`src/rtl/conv2_sched.sv`:
```
// Conv2 layer scheduler: streams the feature map once per filter group into the
// line buffers, tracks returned windows and sequences passes through the layer.
module conv2_sched #(
  parameter int  IMG_W     = 12,
  parameter int  K_SIZE    = 5,
  parameter int  NUM_PASS  = 4,
  parameter int  ADDR_BITS = 8,
  localparam int PASS_W    = (NUM_PASS > 1) ? $clog2(NUM_PASS) : 1
) (
  input  logic                 clk,
  input  logic                 rst,
  input  logic                 start,
  input  logic                 out_ready,
  input  logic                 win_valid,
  output logic                 fm_rd_en,
  output logic [ADDR_BITS-1:0] fm_rd_addr,
  output logic                 lb_valid,
  output logic [PASS_W-1:0]    pass_idx,
  output logic                 busy,
  output logic                 done,
  output logic                 err
);

  localparam int NPIX   = IMG_W * IMG_W;
  localparam int OUT_W  = IMG_W - K_SIZE + 1;
  localparam int WEXP   = OUT_W * OUT_W;
  localparam int WCNT_W = $clog2(NPIX + 1) + 1;

  localparam logic [ADDR_BITS-1:0] LAST_PIX   = ADDR_BITS'(NPIX - 1);
  localparam logic [WCNT_W-1:0]    WEXP_C     = WCNT_W'(WEXP);
  localparam logic [PASS_W-1:0]    LAST_PASS  = PASS_W'(NUM_PASS - 1);
  localparam logic [1:0]           DRAIN_LAST = 2'd3;

  localparam logic [2:0] S_IDLE  = 3'd0;
  localparam logic [2:0] S_FEED  = 3'd1;
  localparam logic [2:0] S_DRAIN = 3'd2;
  localparam logic [2:0] S_NEXT  = 3'd3;
  localparam logic [2:0] S_FIN   = 3'd4;

  logic [2:0]           state_q,     state_d;
  logic [ADDR_BITS-1:0] pix_cnt_q,   pix_cnt_d;
  logic [WCNT_W-1:0]    win_cnt_q,   win_cnt_d;
  logic [1:0]           drain_cnt_q, drain_cnt_d;
  logic [PASS_W-1:0]    pass_q,      pass_d;
  logic                 err_q,       err_d;
  logic                 lb_valid_q,  lb_valid_d;

  logic rd_en;
  logic count_win;
  logic win_full;
  logic drain_exit;

  assign rd_en      = (state_q == S_FEED) && out_ready;
  assign count_win  = win_valid && ((state_q == S_FEED) || (state_q == S_DRAIN));
  assign win_full   = (win_cnt_q == WEXP_C);
  // Registered count is compared, so the window riding on the last lb_valid is seen one cycle later.
  assign drain_exit = win_full || (drain_cnt_q == DRAIN_LAST);

  always_comb begin
    state_d     = state_q;
    pix_cnt_d   = pix_cnt_q;
    win_cnt_d   = win_cnt_q;
    drain_cnt_d = drain_cnt_q;
    pass_d      = pass_q;
    err_d       = err_q;
    lb_valid_d  = rd_en;

    // Saturate so a stuck win_valid can never wrap back onto the expected count.
    if (count_win && (win_cnt_q != '1)) begin
      win_cnt_d = win_cnt_q + 1'b1;
    end

    case (state_q)
      S_IDLE: begin
        if (start) begin
          state_d   = S_FEED;
          pix_cnt_d = '0;
          win_cnt_d = '0;
          pass_d    = '0;
          err_d     = 1'b0;
        end else if (win_valid) begin
          err_d = 1'b1;
        end
      end
      S_FEED: begin
        if (rd_en) begin
          if (pix_cnt_q == LAST_PIX) begin
            pix_cnt_d   = '0;
            drain_cnt_d = '0;
            state_d     = S_DRAIN;
          end else begin
            pix_cnt_d = pix_cnt_q + 1'b1;
          end
        end
      end
      S_DRAIN: begin
        drain_cnt_d = drain_cnt_q + 1'b1;
        if (drain_exit) begin
          state_d = S_NEXT;
          if (!win_full) begin
            err_d = 1'b1;
          end
        end
      end
      S_NEXT: begin
        if (pass_q == LAST_PASS) begin
          state_d = S_FIN;
        end else begin
          pass_d    = pass_q + 1'b1;
          pix_cnt_d = '0;
          win_cnt_d = '0;
          state_d   = S_FEED;
        end
      end
      S_FIN: begin
        state_d = S_IDLE;
        if (win_valid) begin
          err_d = 1'b1;
        end
      end
      default: begin
        state_d = S_IDLE;
      end
    endcase
  end

  always_ff @(posedge clk) begin
    if (rst) begin
      state_q     <= S_IDLE;
      pix_cnt_q   <= '0;
      win_cnt_q   <= '0;
      drain_cnt_q <= '0;
      pass_q      <= '0;
      err_q       <= 1'b0;
      lb_valid_q  <= 1'b0;
    end else begin
      state_q     <= state_d;
      pix_cnt_q   <= pix_cnt_d;
      win_cnt_q   <= win_cnt_d;
      drain_cnt_q <= drain_cnt_d;
      pass_q      <= pass_d;
      err_q       <= err_d;
      lb_valid_q  <= lb_valid_d;
    end
  end

  assign fm_rd_en   = rd_en;
  assign fm_rd_addr = pix_cnt_q;
  assign lb_valid   = lb_valid_q;
  assign pass_idx   = pass_q;
  assign busy       = (state_q != S_IDLE) && (state_q != S_FIN);
  assign done       = (state_q == S_FIN);
  assign err        = err_q;

endmodule

```
`config.mk`:
```
export PLATFORM = asap7
export DESIGN_NAME = conv2_sched
export DESIGN_NICKNAME = d
export VERILOG_FILES = /design/src/rtl/conv2_sched.sv
export SDC_FILE = /design/constraint.sdc
export NUM_CORES = 1
export LEC_CHECK = 0
export BUFFER_PORTS_ARGS = -buffer_cell BUFx4_ASAP7_75t_R
export CAP_MARGIN = 40
export CORE_MARGIN = 0.5
export CORE_UTILIZATION = 45
export CORNER = BC
export DETAILED_ROUTE_END_ITERATION = 7
export GPL_TIMING_DRIVEN = 0
export MAX_ROUTING_LAYER = M5
export PLACE_DENSITY = 0.78
export SLEW_MARGIN = 20
export SYNTH_ARGS = -nofsm -noshare
export SYNTH_HDL_FRONTEND = slang
export SYNTH_SLANG_ARGS = --single-unit
```
`constraint.sdc`:
```
# times in ps, capacitances in fF
create_clock -name clk -period 243 [get_ports clk]
set_input_delay 24.3 -clock clk [delete_from_list [all_inputs] [get_ports clk]]
set_output_delay 24.3 -clock clk [all_outputs]
set_load 2 [all_outputs]
```
**Word level (Yosys, flattened, before mapping)**

Index checks and enable logic that the tools add are counted.

- Flip-flop bits (word level): 26
- Bits in latches: 0
- RAM bits: 0
- Memory bits (read-only): 0
- Output and inout port bits: 15
- Memories: 0

- Add/subtract/negate cells: 4
- Multipliers: 0
- Divide/modulo/power cells: 0
- Magnitude comparators: 0
- Equality and inequality tests: 16
- Shift-type cells: 0
- Mux-type cells: 26
- Bitwise logic cells: 0
- Reductions and logical operators: 17

Operators with widths:

| cell | number |
|---|---|
| $mux W8 | 4 |
| $mux W9 | 3 |
| $pmux W8 S3 | 1 |
| $pmux W9 S2 | 1 |
| $mux W3 | 5 |
| $pmux W3 S4 | 1 |
| $ne A2 B2 Y1 const B | 5 |
| $add A9 B1 Y9 const B | 1 |
| $eq A9 B7 Y1 const B | 1 |
| $ne A9 B9 Y1 const B | 1 |
| $reduce_and A3 Y1 | 3 |
| $reduce_bool A3 Y1 | 3 |
| $add A8 B1 Y8 const B | 1 |
| $eq A8 B8 Y1 const B | 1 |
| $mux W2 | 4 |
| $pmux W2 S2 | 2 |
| $reduce_and A4 Y1 | 2 |
| $eq A3 B2 Y1 const B | 2 |
| $add A2 B1 Y2 const B | 2 |
| $eq A2 B2 Y1 const B | 2 |
| $logic_and A1 B1 Y1 | 4 |
| $mux W1 | 4 |
| $reduce_bool A2 Y1 | 2 |
| $eq A3 B1 Y1 const B | 1 |
| 6 further kinds | 7 |

**Logic depth before layout (Yosys ltp)**

Gate-level depths: netlist of run 1.

- Depth in word-level cells: 7
- Depth in mapped cells: 7
- Depth with buffers taken out: 5

**Worst setup path before layout of run 1**

No wires, ideal clock.

- Path type: register -> register
- Start: reg pix_cnt_q[0], in the netlist fm_rd_addr[0]
- End: reg state_q[2]
- Setup time: 15.4 ps
- Data arrival time: 187.0 ps
- Data required time: 227.6 ps
- Slack: 40.6 ps
- Stages on the path, launching flop included: 6
- Clock period less this slack: 202.4 ps
- Cells stage by stage: DFFHQNx1 OR4x1 OR5x1 AOI211x1 AND2x2 AND5x2

- Word-level cells in the longest chain between the ends: 3

Ends and longest elaborated chain:

| item | RTL line | text |
|---|---|---|
| from (decl) | 41 | `logic [ADDR_BITS-1:0] pix_cnt_q, pix_cnt_d;` |
| from (signal assigned) | 138 | `pix_cnt_q <= pix_cnt_d;` |
| $eq A8 B8 Y1 | 87 | `if (pix_cnt_q == LAST_PIX) begin` |
| $ne A2 B1 Y1 (no line) | - |  |
| $reduce_and A4 Y1 (no line) | - |  |
| to (signal assigned) | 137 | `state_q <= state_d;` |
| to (decl) | 40 | `logic [2:0] state_q, state_d;` |

Every way passes these cells.
A chain may end at the register's enable or synchronous reset.

**Final worst setup path of run 1**

- Start: reg state_q[0]
- End: out fm_rd_en

- Word-level cells in the longest chain between the ends: 2

Ends and longest elaborated chain:

| item | RTL line | text |
|---|---|---|
| $eq A3 B1 Y1 | 53 | `assign rd_en = (state_q == S_FEED) && out_ready;` |
| $logic_and A1 B1 Y1 | 53 |  |
| to (decl) | 15 | `output logic fm_rd_en,` |

Every way passes these cells.

==> impl_metrics.env, run 1 <==
export IMPL_status="finished, final reports clean"
export IMPL_hold_slack_ps=2.12
export IMPL_dieArea_um2=66.0
export IMPL_maxCapViolations=0
export IMPL_fp_row_count=26
export IMPL_syn_cell_area_um2=22.9
export IMPL_syn_area_per_cell_um2=0.124
export IMPL_min_path_type="in2reg"
export IMPL_crit_path_frequent_cell="BUFx6f"
export IMPL_diodes=0
export IMPL_fin_nets=214
export IMPL_peakVddDrop_mv=4.75
export IMPL_die_h_um=8.13
export IMPL_grt_use_total_pct=9.61
export IMPL_htree_levels=1
export IMPL_place_ws_ps=31.8
export IMPL_p_sw_mw=0.210
export IMPL_syn_nets=190
export IMPL_synth_seq_area_share_pct=33.2
export IMPL_critPathKind="reg2out"
export IMPL_clockBufferDepth=2
export IMPL_place_inst=255
export IMPL_placed_area_um2=26.2
export IMPL_ant_nets=0
export IMPL_crit_path_end_kind="output pin"
export IMPL_grt_max_degree=16
export IMPL_cts_resized=0
export IMPL_cpPeakStageDelay_ps=47
export IMPL_tritoncts="built"
export IMPL_layout_drive_gt1_share_pct=36.5
export IMPL_path_buf_inv=5
export IMPL_vias=1663
export IMPL_seqPwrFrac_pct=36.0
export IMPL_postCtsHoldBufs=1
export IMPL_pwr_density_cell_nw_per_um2=20400
export IMPL_cp_top_family="buffers and inverters"
export IMPL_grt_pass1_wl_um=637
export IMPL_clkPwrFrac_pct=13.3
export IMPL_start_util_pct=46.0
export IMPL_synth_top_area_share_pct=33.2
export IMPL_worst_path_max_delay_cell="DFFHQNx1"
export IMPL_p_comb_share_pct=50.7
export IMPL_n_fill_cell=285
export IMPL_grt_pass1_vias=1560
export IMPL_drc=0
export IMPL_routed_wl_um=380
export IMPL_routabilityCongestion=0.534
export IMPL_critPathLaunchType="flip-flop"
export IMPL_vias_per_cell=6.40
export IMPL_p_int_mw=0.333
export IMPL_coreArea_um2=49.7
export IMPL_root_buffer="BUFx2"
export IMPL_rsz0062_at_grt="false"
export IMPL_timing_fmax_mhz=4730
export IMPL_finalClockSkew_ps=3.84
export IMPL_worstPathArrival_ps=187
export IMPL_synth_seq_cells=26
export IMPL_drtIter0Drc=42
export IMPL_final_max_slew_viol_count=0
export IMPL_postSynthCellCount=185
export IMPL_clk_pin_slew_ps=35
export IMPL_final_area_um2=26.6
export IMPL_worst_pin_slew_ps=52.0
export IMPL_postCtsSetupBuffers=0
export IMPL_dr_pass1_iters=2
export IMPL_slew_headroom_pct=83.7
export IMPL_postLayoutCoreUtil_pct=53.5
export IMPL_ys_warn_count=1
export IMPL_tns_ps=0
export IMPL_yosys_area_top_type="DFFHQNx1"
export IMPL_leakage_nw=17.3
export IMPL_finalHoldViolCount=0
export IMPL_die_width_um=8.13
export IMPL_synth_area_leaders="DFFHQNx1 33%, AND3x1 5.4%, INVx1 5.4%, OA21x2 5.4%, NAND2x1 4.2%"
export IMPL_finalCritPeriodShare_pct=87.1
export IMPL_fin_crit_ps=212
export IMPL_instances_no_fill=260
export IMPL_grt_overflow=0
export IMPL_worstPathRequired_ps=219
export IMPL_totalPowerFinal_mw=0.542
export IMPL_cts_inserted_buffers=3
export IMPL_wl_per_cell_um=1.46
export IMPL_dp_hpwl_um=292
export IMPL_worstPathCellList="BUFx6f -> INVx4 -> AND3x1 -> BUFx6f -> NAND2x1 -> INVx1 -> BUFx4"
export IMPL_clock_latency_ps=39
export IMPL_synth_distinct_cells=35
export IMPL_place_port_buffers=18
export IMPL_sw_frac_of_total_pct=38.7
export IMPL_syn_to_final_growth_pct=16.3
export IMPL_setup_viol=0
export IMPL_crit_fanout=10
export IMPL_setup_slack_ps=31.4
export IMPL_clock_sinks=26
export IMPL_boundaryPins=20
-- cell usage after synthesis --
| cell | n |
|---|---|
| AND2x2 | 8 |
| AND3x1 | 14 |
| AND3x4 | 1 |
| AND4x1 | 6 |
| AND4x2 | 1 |
| AND5x1 | 3 |
| AND5x2 | 1 |
| AO21x1 | 10 |
| AO221x1 | 1 |
| AO31x2 | 1 |
| AOI211x1 | 4 |
| AOI21x1 | 5 |
| AOI22x1 | 1 |
| BUFx2 | 5 |
| BUFx3 | 1 |
| BUFx4f | 1 |
| BUFx6f | 3 |
| DFFHQNx1 | 26 |
| INVx1 | 28 |
| INVx4 | 1 |
| NAND2x1 | 11 |
| NOR2x1 | 7 |
| NOR3x1 | 1 |
| OA211x2 | 6 |
| OA21x2 | 12 |
| OAI21x1 | 4 |
| OR2x2 | 3 |
| OR2x4 | 1 |
| OR3x1 | 5 |
| OR3x4 | 1 |
| OR4x1 | 2 |
| OR4x2 | 2 |
| OR5x1 | 4 |
| XNOR2x2 | 4 |
| XOR2x2 | 1 |
-- metal layers --
layer	up-vias	routed length, um	track usage [%]
M7	-	0	-
M4	14	22	1.25
M3	66	180	14.7
M6	0	0	-
M1	687	-	-
M2	896	166	17.3
M5	0	11	2.69
-- placed cells by master, fill, tap and decap left out, types with 4 or more instances in the layout --
cell / netlist / routed
AND2x2: 8 / 8
BUFx2: 5 / 9
AOI211x1: 4 / 4
BUFx4: 0 / 18
INVx1: 28 / 28
OR5x1: 4 / 4
AND4x1: 6 / 6
OA211x2: 6 / 6
NOR2x1: 7 / 7
OR3x1: 5 / 5
AND3x1: 14 / 14
AO21x1: 10 / 10
DFFHQNx1: 26 / 26
NAND2x1: 11 / 11
AOI21x1: 5 / 5
XNOR2x2: 4 / 4
OA21x2: 12 / 12
OAI21x1: 4 / 4
-- layout make-up --
class | instances | area, um2 | share of cell area, %
clock buffers | 3 | 0.219 | 0.823
inverters | 29 | 1.31 | 4.94
clock inverters | 1 | 0.0729 | 0.274
flip-flops and latches | 26 | 7.58 | 28.5
well taps | 52 | 1.52 | 5.70
repair buffers | 19 | 1.91 | 7.19
plain buffers | 10 | 1.01 | 3.78
multi-input cells | 120 | 13.0 | 48.8
-- final timing paths --
check / slack, ps / depth (start not counted) / end / from
worst max register to register: 32 / 5 / state_q[2] / fm_rd_addr[1]
worst max-delay path: 31 / 7 / fm_rd_en / state_q[0]
worst min-delay path: 2 / 2 / lb_valid / out_ready
worst min register to register: 45 / 1 / pass_idx[1] / pass_idx[1]
-- cell families after synthesis --
logic type	count (synthesis)	share of synthesized area [%]
and+or+nand+nor	71	31.0
AOI/OAI and AO/OA	44	22.2
buffers and inverters	39	10.1
DFF	26	33.2
xor gates and xnor gates	5	3.51
-- power groups by stage --
stage / Clock [mW] / Sequential [mW] / Combinational [mW]
after global placement: 0 / 0.202 / 0.273
after detailed placement: 0 / 0.202 / 0.274
after floorplan: 0 / 0.201 / 0.233
after global routing: 0.0770 / 0.196 / 0.285
final: 0.0721 / 0.195 / 0.275
after CTS: 0.0723 / 0.196 / 0.276
-- registers in the layout, summed over array words and instances (netlist names) --
| signal | flops |
|---|---|
| pass_idx | 2 |
| fm_rd_addr | 8 |
| err | 1 |
| win_cnt_q | 9 |
| drain_cnt_q | 2 |
| lb_valid | 1 |
| state_q | 3 |
No activity file was read; power rests on OpenSTA's default activity.
==> inputs of run 2 (changes only) <==
--- a/config.mk
+++ b/config.mk
@@ -14,6 +14,7 @@
 export GPL_TIMING_DRIVEN = 0
 export MAX_ROUTING_LAYER = M5
 export PLACE_DENSITY = 0.78
+export RECOVER_POWER = 25
 export SLEW_MARGIN = 20
 export SYNTH_ARGS = -nofsm -noshare
 export SYNTH_HDL_FRONTEND = slang
==> impl_metrics.env, run 2 (synthesized netlist as in run 1, its figures left out) <==
export IMPL_vias_per_cell=6.42
export IMPL_instances_no_fill=260
export IMPL_crit_path_end_kind="output pin"
export IMPL_ant_nets=0
export IMPL_die_h_um=8.13
export IMPL_dp_hpwl_um=292
export IMPL_place_port_buffers=18
export IMPL_clock_sinks=26
export IMPL_crit_fanout=10
export IMPL_final_max_slew_viol_count=0
export IMPL_boundaryPins=20
export IMPL_dieArea_um2=66.0
export IMPL_status="finished, final reports clean"
export IMPL_final_cell_mix="28 x INVx1, 26 x DFFHQNx1, 18 x BUFx4"
export IMPL_finalClockSkew_ps=3.96
export IMPL_grt_use_total_pct=9.61
export IMPL_rsz0062_at_grt="false"
export IMPL_worstPathRequired_ps=219
export IMPL_min_path_type="in2reg"
export IMPL_vias=1668
export IMPL_final_common_cell="INVx1"
export IMPL_worstPathArrival_ps=197
export IMPL_place_inst=255
export IMPL_dr_pass1_iters=2
export IMPL_routed_wl_um=380
export IMPL_fin_crit_ps=221
export IMPL_critPathKind="reg2out"
export IMPL_coreArea_um2=49.7
export IMPL_cts_inserted_buffers=3
export IMPL_syn_to_final_growth_pct=15.9
export IMPL_grt_max_degree=16
export IMPL_largest_reg_flops=9
export IMPL_reg2reg_setup_slack_ps=30
export IMPL_postLayoutCoreUtil_pct=53.4
export IMPL_grt_pass1_wl_um=637
export IMPL_wl_per_cell_um=1.46
export IMPL_layout_drive_gt1_share_pct=36.5
export IMPL_worst_pin_slew_ps=52.0
export IMPL_clk_pin_slew_ps=35
export IMPL_setup_viol=0
export IMPL_tritoncts="built"
export IMPL_fp_row_count=26
export IMPL_regMostFlops="win_cnt_q"
export IMPL_grt_overflow=0
export IMPL_diodes=0
export IMPL_tns_ps=0
export IMPL_critPathLaunchType="flip-flop"
export IMPL_slew_headroom_pct=83.7
export IMPL_pwr_density_cell_nw_per_um2=20300
export IMPL_clockBufferDepth=2
export IMPL_finalHoldViolCount=0
export IMPL_totalPowerFinal_mw=0.537
export IMPL_maxCapViolations=0
export IMPL_routabilityCongestion=0.534
export IMPL_grt_pass1_vias=1560
export IMPL_peakVddDrop_mv=4.73
export IMPL_die_width_um=8.13
export IMPL_timing_fmax_mhz=4530
export IMPL_htree_levels=1
export IMPL_postCtsSetupBuffers=0
export IMPL_clock_latency_ps=39
export IMPL_drc=0
export IMPL_fin_nets=214
export IMPL_drtIter0Drc=50
export IMPL_start_util_pct=46.0
export IMPL_leakage_nw=17.2
export IMPL_root_buffer="BUFx2"
export IMPL_finalCritPeriodShare_pct=90.9
## run 2: metal layers
metal | up-vias | wire length [um] | track usage (%)
M7 | - | 0 | -
M6 | 0 | 0 | -
M5 | 0 | 11 | 2.69
M4 | 14 | 23 | 1.25
M3 | 68 | 180 | 14.7
M2 | 899 | 164 | 17.3
M1 | 687 | - | -
## run 2: worst max-delay path, cell delays in order (launching register included)
cell	delay, ps
DFFHQNx1	44
BUFx2	30
INVx4	10
AND3x1	20
BUFx6f	16
NAND2x1	7
INVx1	9
BUFx4	20
## run 2: final timing paths
kind	start	to	cells after the start
max	state_q[0]	fm_rd_en	7
min	out_ready	lb_valid	2
max reg2reg	state_q[0]	fm_rd_addr[3]	7
min reg2reg	pass_idx[1]	pass_idx[1]	1
## run 2: final cells by class
type	count	area, um2
Clock inverter	1	0.0729
Timing Repair Buffer	19	1.91
Buffer	10	0.933
Multi-Input combinational cell	120	13.0
Sequential cell	26	7.58
Inverter	29	1.31
Fill cell	287	23.2
Tap cell	52	1.52
Clock buffer	3	0.219
## run 2: through the flow
step           setup WS (ps)  instance area [um2]  hold slack [ps]
5_1_grt                 15.5                 26.5            0.851
2_1_floorplan           40.6                 22.9             23.8
3_3_place_gp            31.5                 26.2             38.6
4_1_cts                 31.7                 26.6             2.23
6_report                22.1                 26.5             2.12
3_5_place_dp            31.8                 26.2             38.6
## run 2: what timing repair did
action / in CTS / in global routing
endpoints found under the hold margin: 4 / 0
hold buffers: 1 / 0
endpoints found under the setup margin: 0 / 0
gates resized for setup: 0 / 0
## run 2: report_power, final
group | switching [mW] | internal [mW]
clock | 0.0524 | 0.0195
sequential | 0.0108 | 0.184
combinational | 0.145 | 0.125
total | 0.209 | 0.329
==> inputs of run 3 (changes only) <==
--- a/config.mk
+++ b/config.mk
@@ -7,6 +7,7 @@
 export LEC_CHECK = 0
 export BUFFER_PORTS_ARGS = -buffer_cell BUFx4_ASAP7_75t_R
 export CAP_MARGIN = 40
+export CORE_ASPECT_RATIO = 2
 export CORE_MARGIN = 0.5
 export CORE_UTILIZATION = 45
 export CORNER = BC
==> impl_metrics.env, run 3 (synthesized netlist as in run 1, its figures left out) <==
export IMPL_status="finished, final reports clean"
export IMPL_worst_path_max_delay_cell="DFFHQNx1"
export IMPL_place_ws_ps=30.8
export IMPL_largest_reg_flops=9
export IMPL_cpPeakStageDelay_ps=43
export IMPL_clock_sinks=26
export IMPL_drtIter0Drc=66
export IMPL_grt_max_degree=14
export IMPL_final_area_um2=27.1
export IMPL_syn_to_final_growth_pct=18.4
export IMPL_final_max_slew_viol_count=0
export IMPL_setup_slack_ps=24.4
export IMPL_crit_path_end_kind="output pin"
export IMPL_clockBufferDepth=2
export IMPL_dp_hpwl_um=297
export IMPL_clock_latency_ps=38
export IMPL_instances_no_fill=281
export IMPL_vias_per_cell=6.03
export IMPL_regMostFlops="win_cnt_q"
export IMPL_min_path_type="in2reg"
export IMPL_dr_pass1_iters=2
export IMPL_wl_per_cell_um=1.38
export IMPL_diodes=0
export IMPL_worstPathCellList="BUFx2 -> INVx4 -> AND3x1 -> BUFx6f -> NAND2x1 -> INVx1 -> BUFx4"
export IMPL_critPathLaunchType="flip-flop"
export IMPL_totalPowerFinal_mw=0.531
export IMPL_place_port_buffers=18
export IMPL_placed_area_um2=26.9
export IMPL_worst_pin_slew_ps=50.4
export IMPL_tns_ps=0
export IMPL_finalHoldViolCount=0
export IMPL_grt_pass1_vias=1612
export IMPL_rsz0062_at_grt="false"
export IMPL_routabilityCongestion=0.527
export IMPL_grt_pass1_wl_um=666
export IMPL_layout_drive_gt1_share_pct=36.2
export IMPL_boundaryPins=20
export IMPL_grt_use_total_pct=9.77
export IMPL_clk_pin_slew_ps=32
export IMPL_cts_inserted_buffers=3
export IMPL_finalCritPeriodShare_pct=90.0
export IMPL_routed_wl_um=387
export IMPL_coreArea_um2=49.6
export IMPL_fin_crit_ps=219
export IMPL_postLayoutCoreUtil_pct=54.6
export IMPL_slew_headroom_pct=84.3
export IMPL_dieArea_um2=66.9
export IMPL_fin_nets=214
export IMPL_htree_levels=1
export IMPL_critPathKind="reg2out"
export IMPL_drc=0
export IMPL_tritoncts="built"
export IMPL_maxCapViolations=0
export IMPL_crit_fanout=10
export IMPL_vias=1694
export IMPL_worstPathRequired_ps=219
export IMPL_start_util_pct=46.1
export IMPL_final_cell_mix="28 x INVx1, 26 x DFFHQNx1, 18 x BUFx4"
export IMPL_place_inst=277
export IMPL_root_buffer="BUFx2"
export IMPL_hold_slack_ps=3.44
export IMPL_die_h_um=11.1
export IMPL_final_common_cell="INVx1"
export IMPL_ant_nets=0
export IMPL_die_width_um=6.04
export IMPL_leakage_nw=17.1
export IMPL_worstPathArrival_ps=194
export IMPL_postCtsSetupBuffers=0
export IMPL_finalClockSkew_ps=3.94
export IMPL_pwr_density_cell_nw_per_um2=19600
export IMPL_timing_fmax_mhz=4570
export IMPL_fp_row_count=37
export IMPL_setup_viol=0
export IMPL_peakVddDrop_mv=7.98
export IMPL_grt_overflow=0
==> run 3: cell types whose count changed in the layout (fill, tap and decap cells not counted), sizes merged <==
| cell | change |
|---|---|
| INV | -1 |
==> run 3: metal layers <==
metal  share of wire [%]  wire (um)  global-route usage (%)
M2                    39        152                    18.0
M3                    51        199                    15.2
M4                   7.0         27                    1.64
M5                   1.8          7                    1.79
M6                     0          0                       -
M7                     0          0                       -
==> run 3: repair_timing <==
item                                   4_1_cts  5_1_grt
endpoints found under the hold margin        4        0
hold buffers                                 1        0
resized for setup                            0        0
==> run 3: where the power goes <==
| group | switching (mW) | total, mW | internal [mW] |
|---|---|---|---|
| sequential | 0.0111 | 0.195 | 0.184 |
| combinational | 0.146 | 0.271 | 0.125 |
| clock | 0.0483 | 0.0653 | 0.0170 |
| total | 0.205 | 0.531 | 0.326 |
==> run 3: area by class of cell <==
cell class	count	area, um2
Timing Repair Buffer	19	1.91
Buffer	10	0.933
Clock buffer	3	0.219
Inverter	29	1.31
Sequential cell	26	7.58
Fill cell	271	22.6
Multi-Input combinational cell	120	13.0
Tap cell	74	2.16
==> run 3: worst paths after layout <==
check,from,end,slack (ps),cells past startpoint
min,out_ready,lb_valid,3,2
max,state_q[0],fm_rd_en,24,7
max reg2reg,fm_rd_addr[1],state_q[2],29,5
min reg2reg,pass_idx[1],pass_idx[1],45,1
==> run 3: worst max-delay path: cells and delay by family (launching register included) <==
family / cells / cell delay [ps]
flops: 1 / 43
buf+inv: 5 / 84
simple gates: 2 / 27
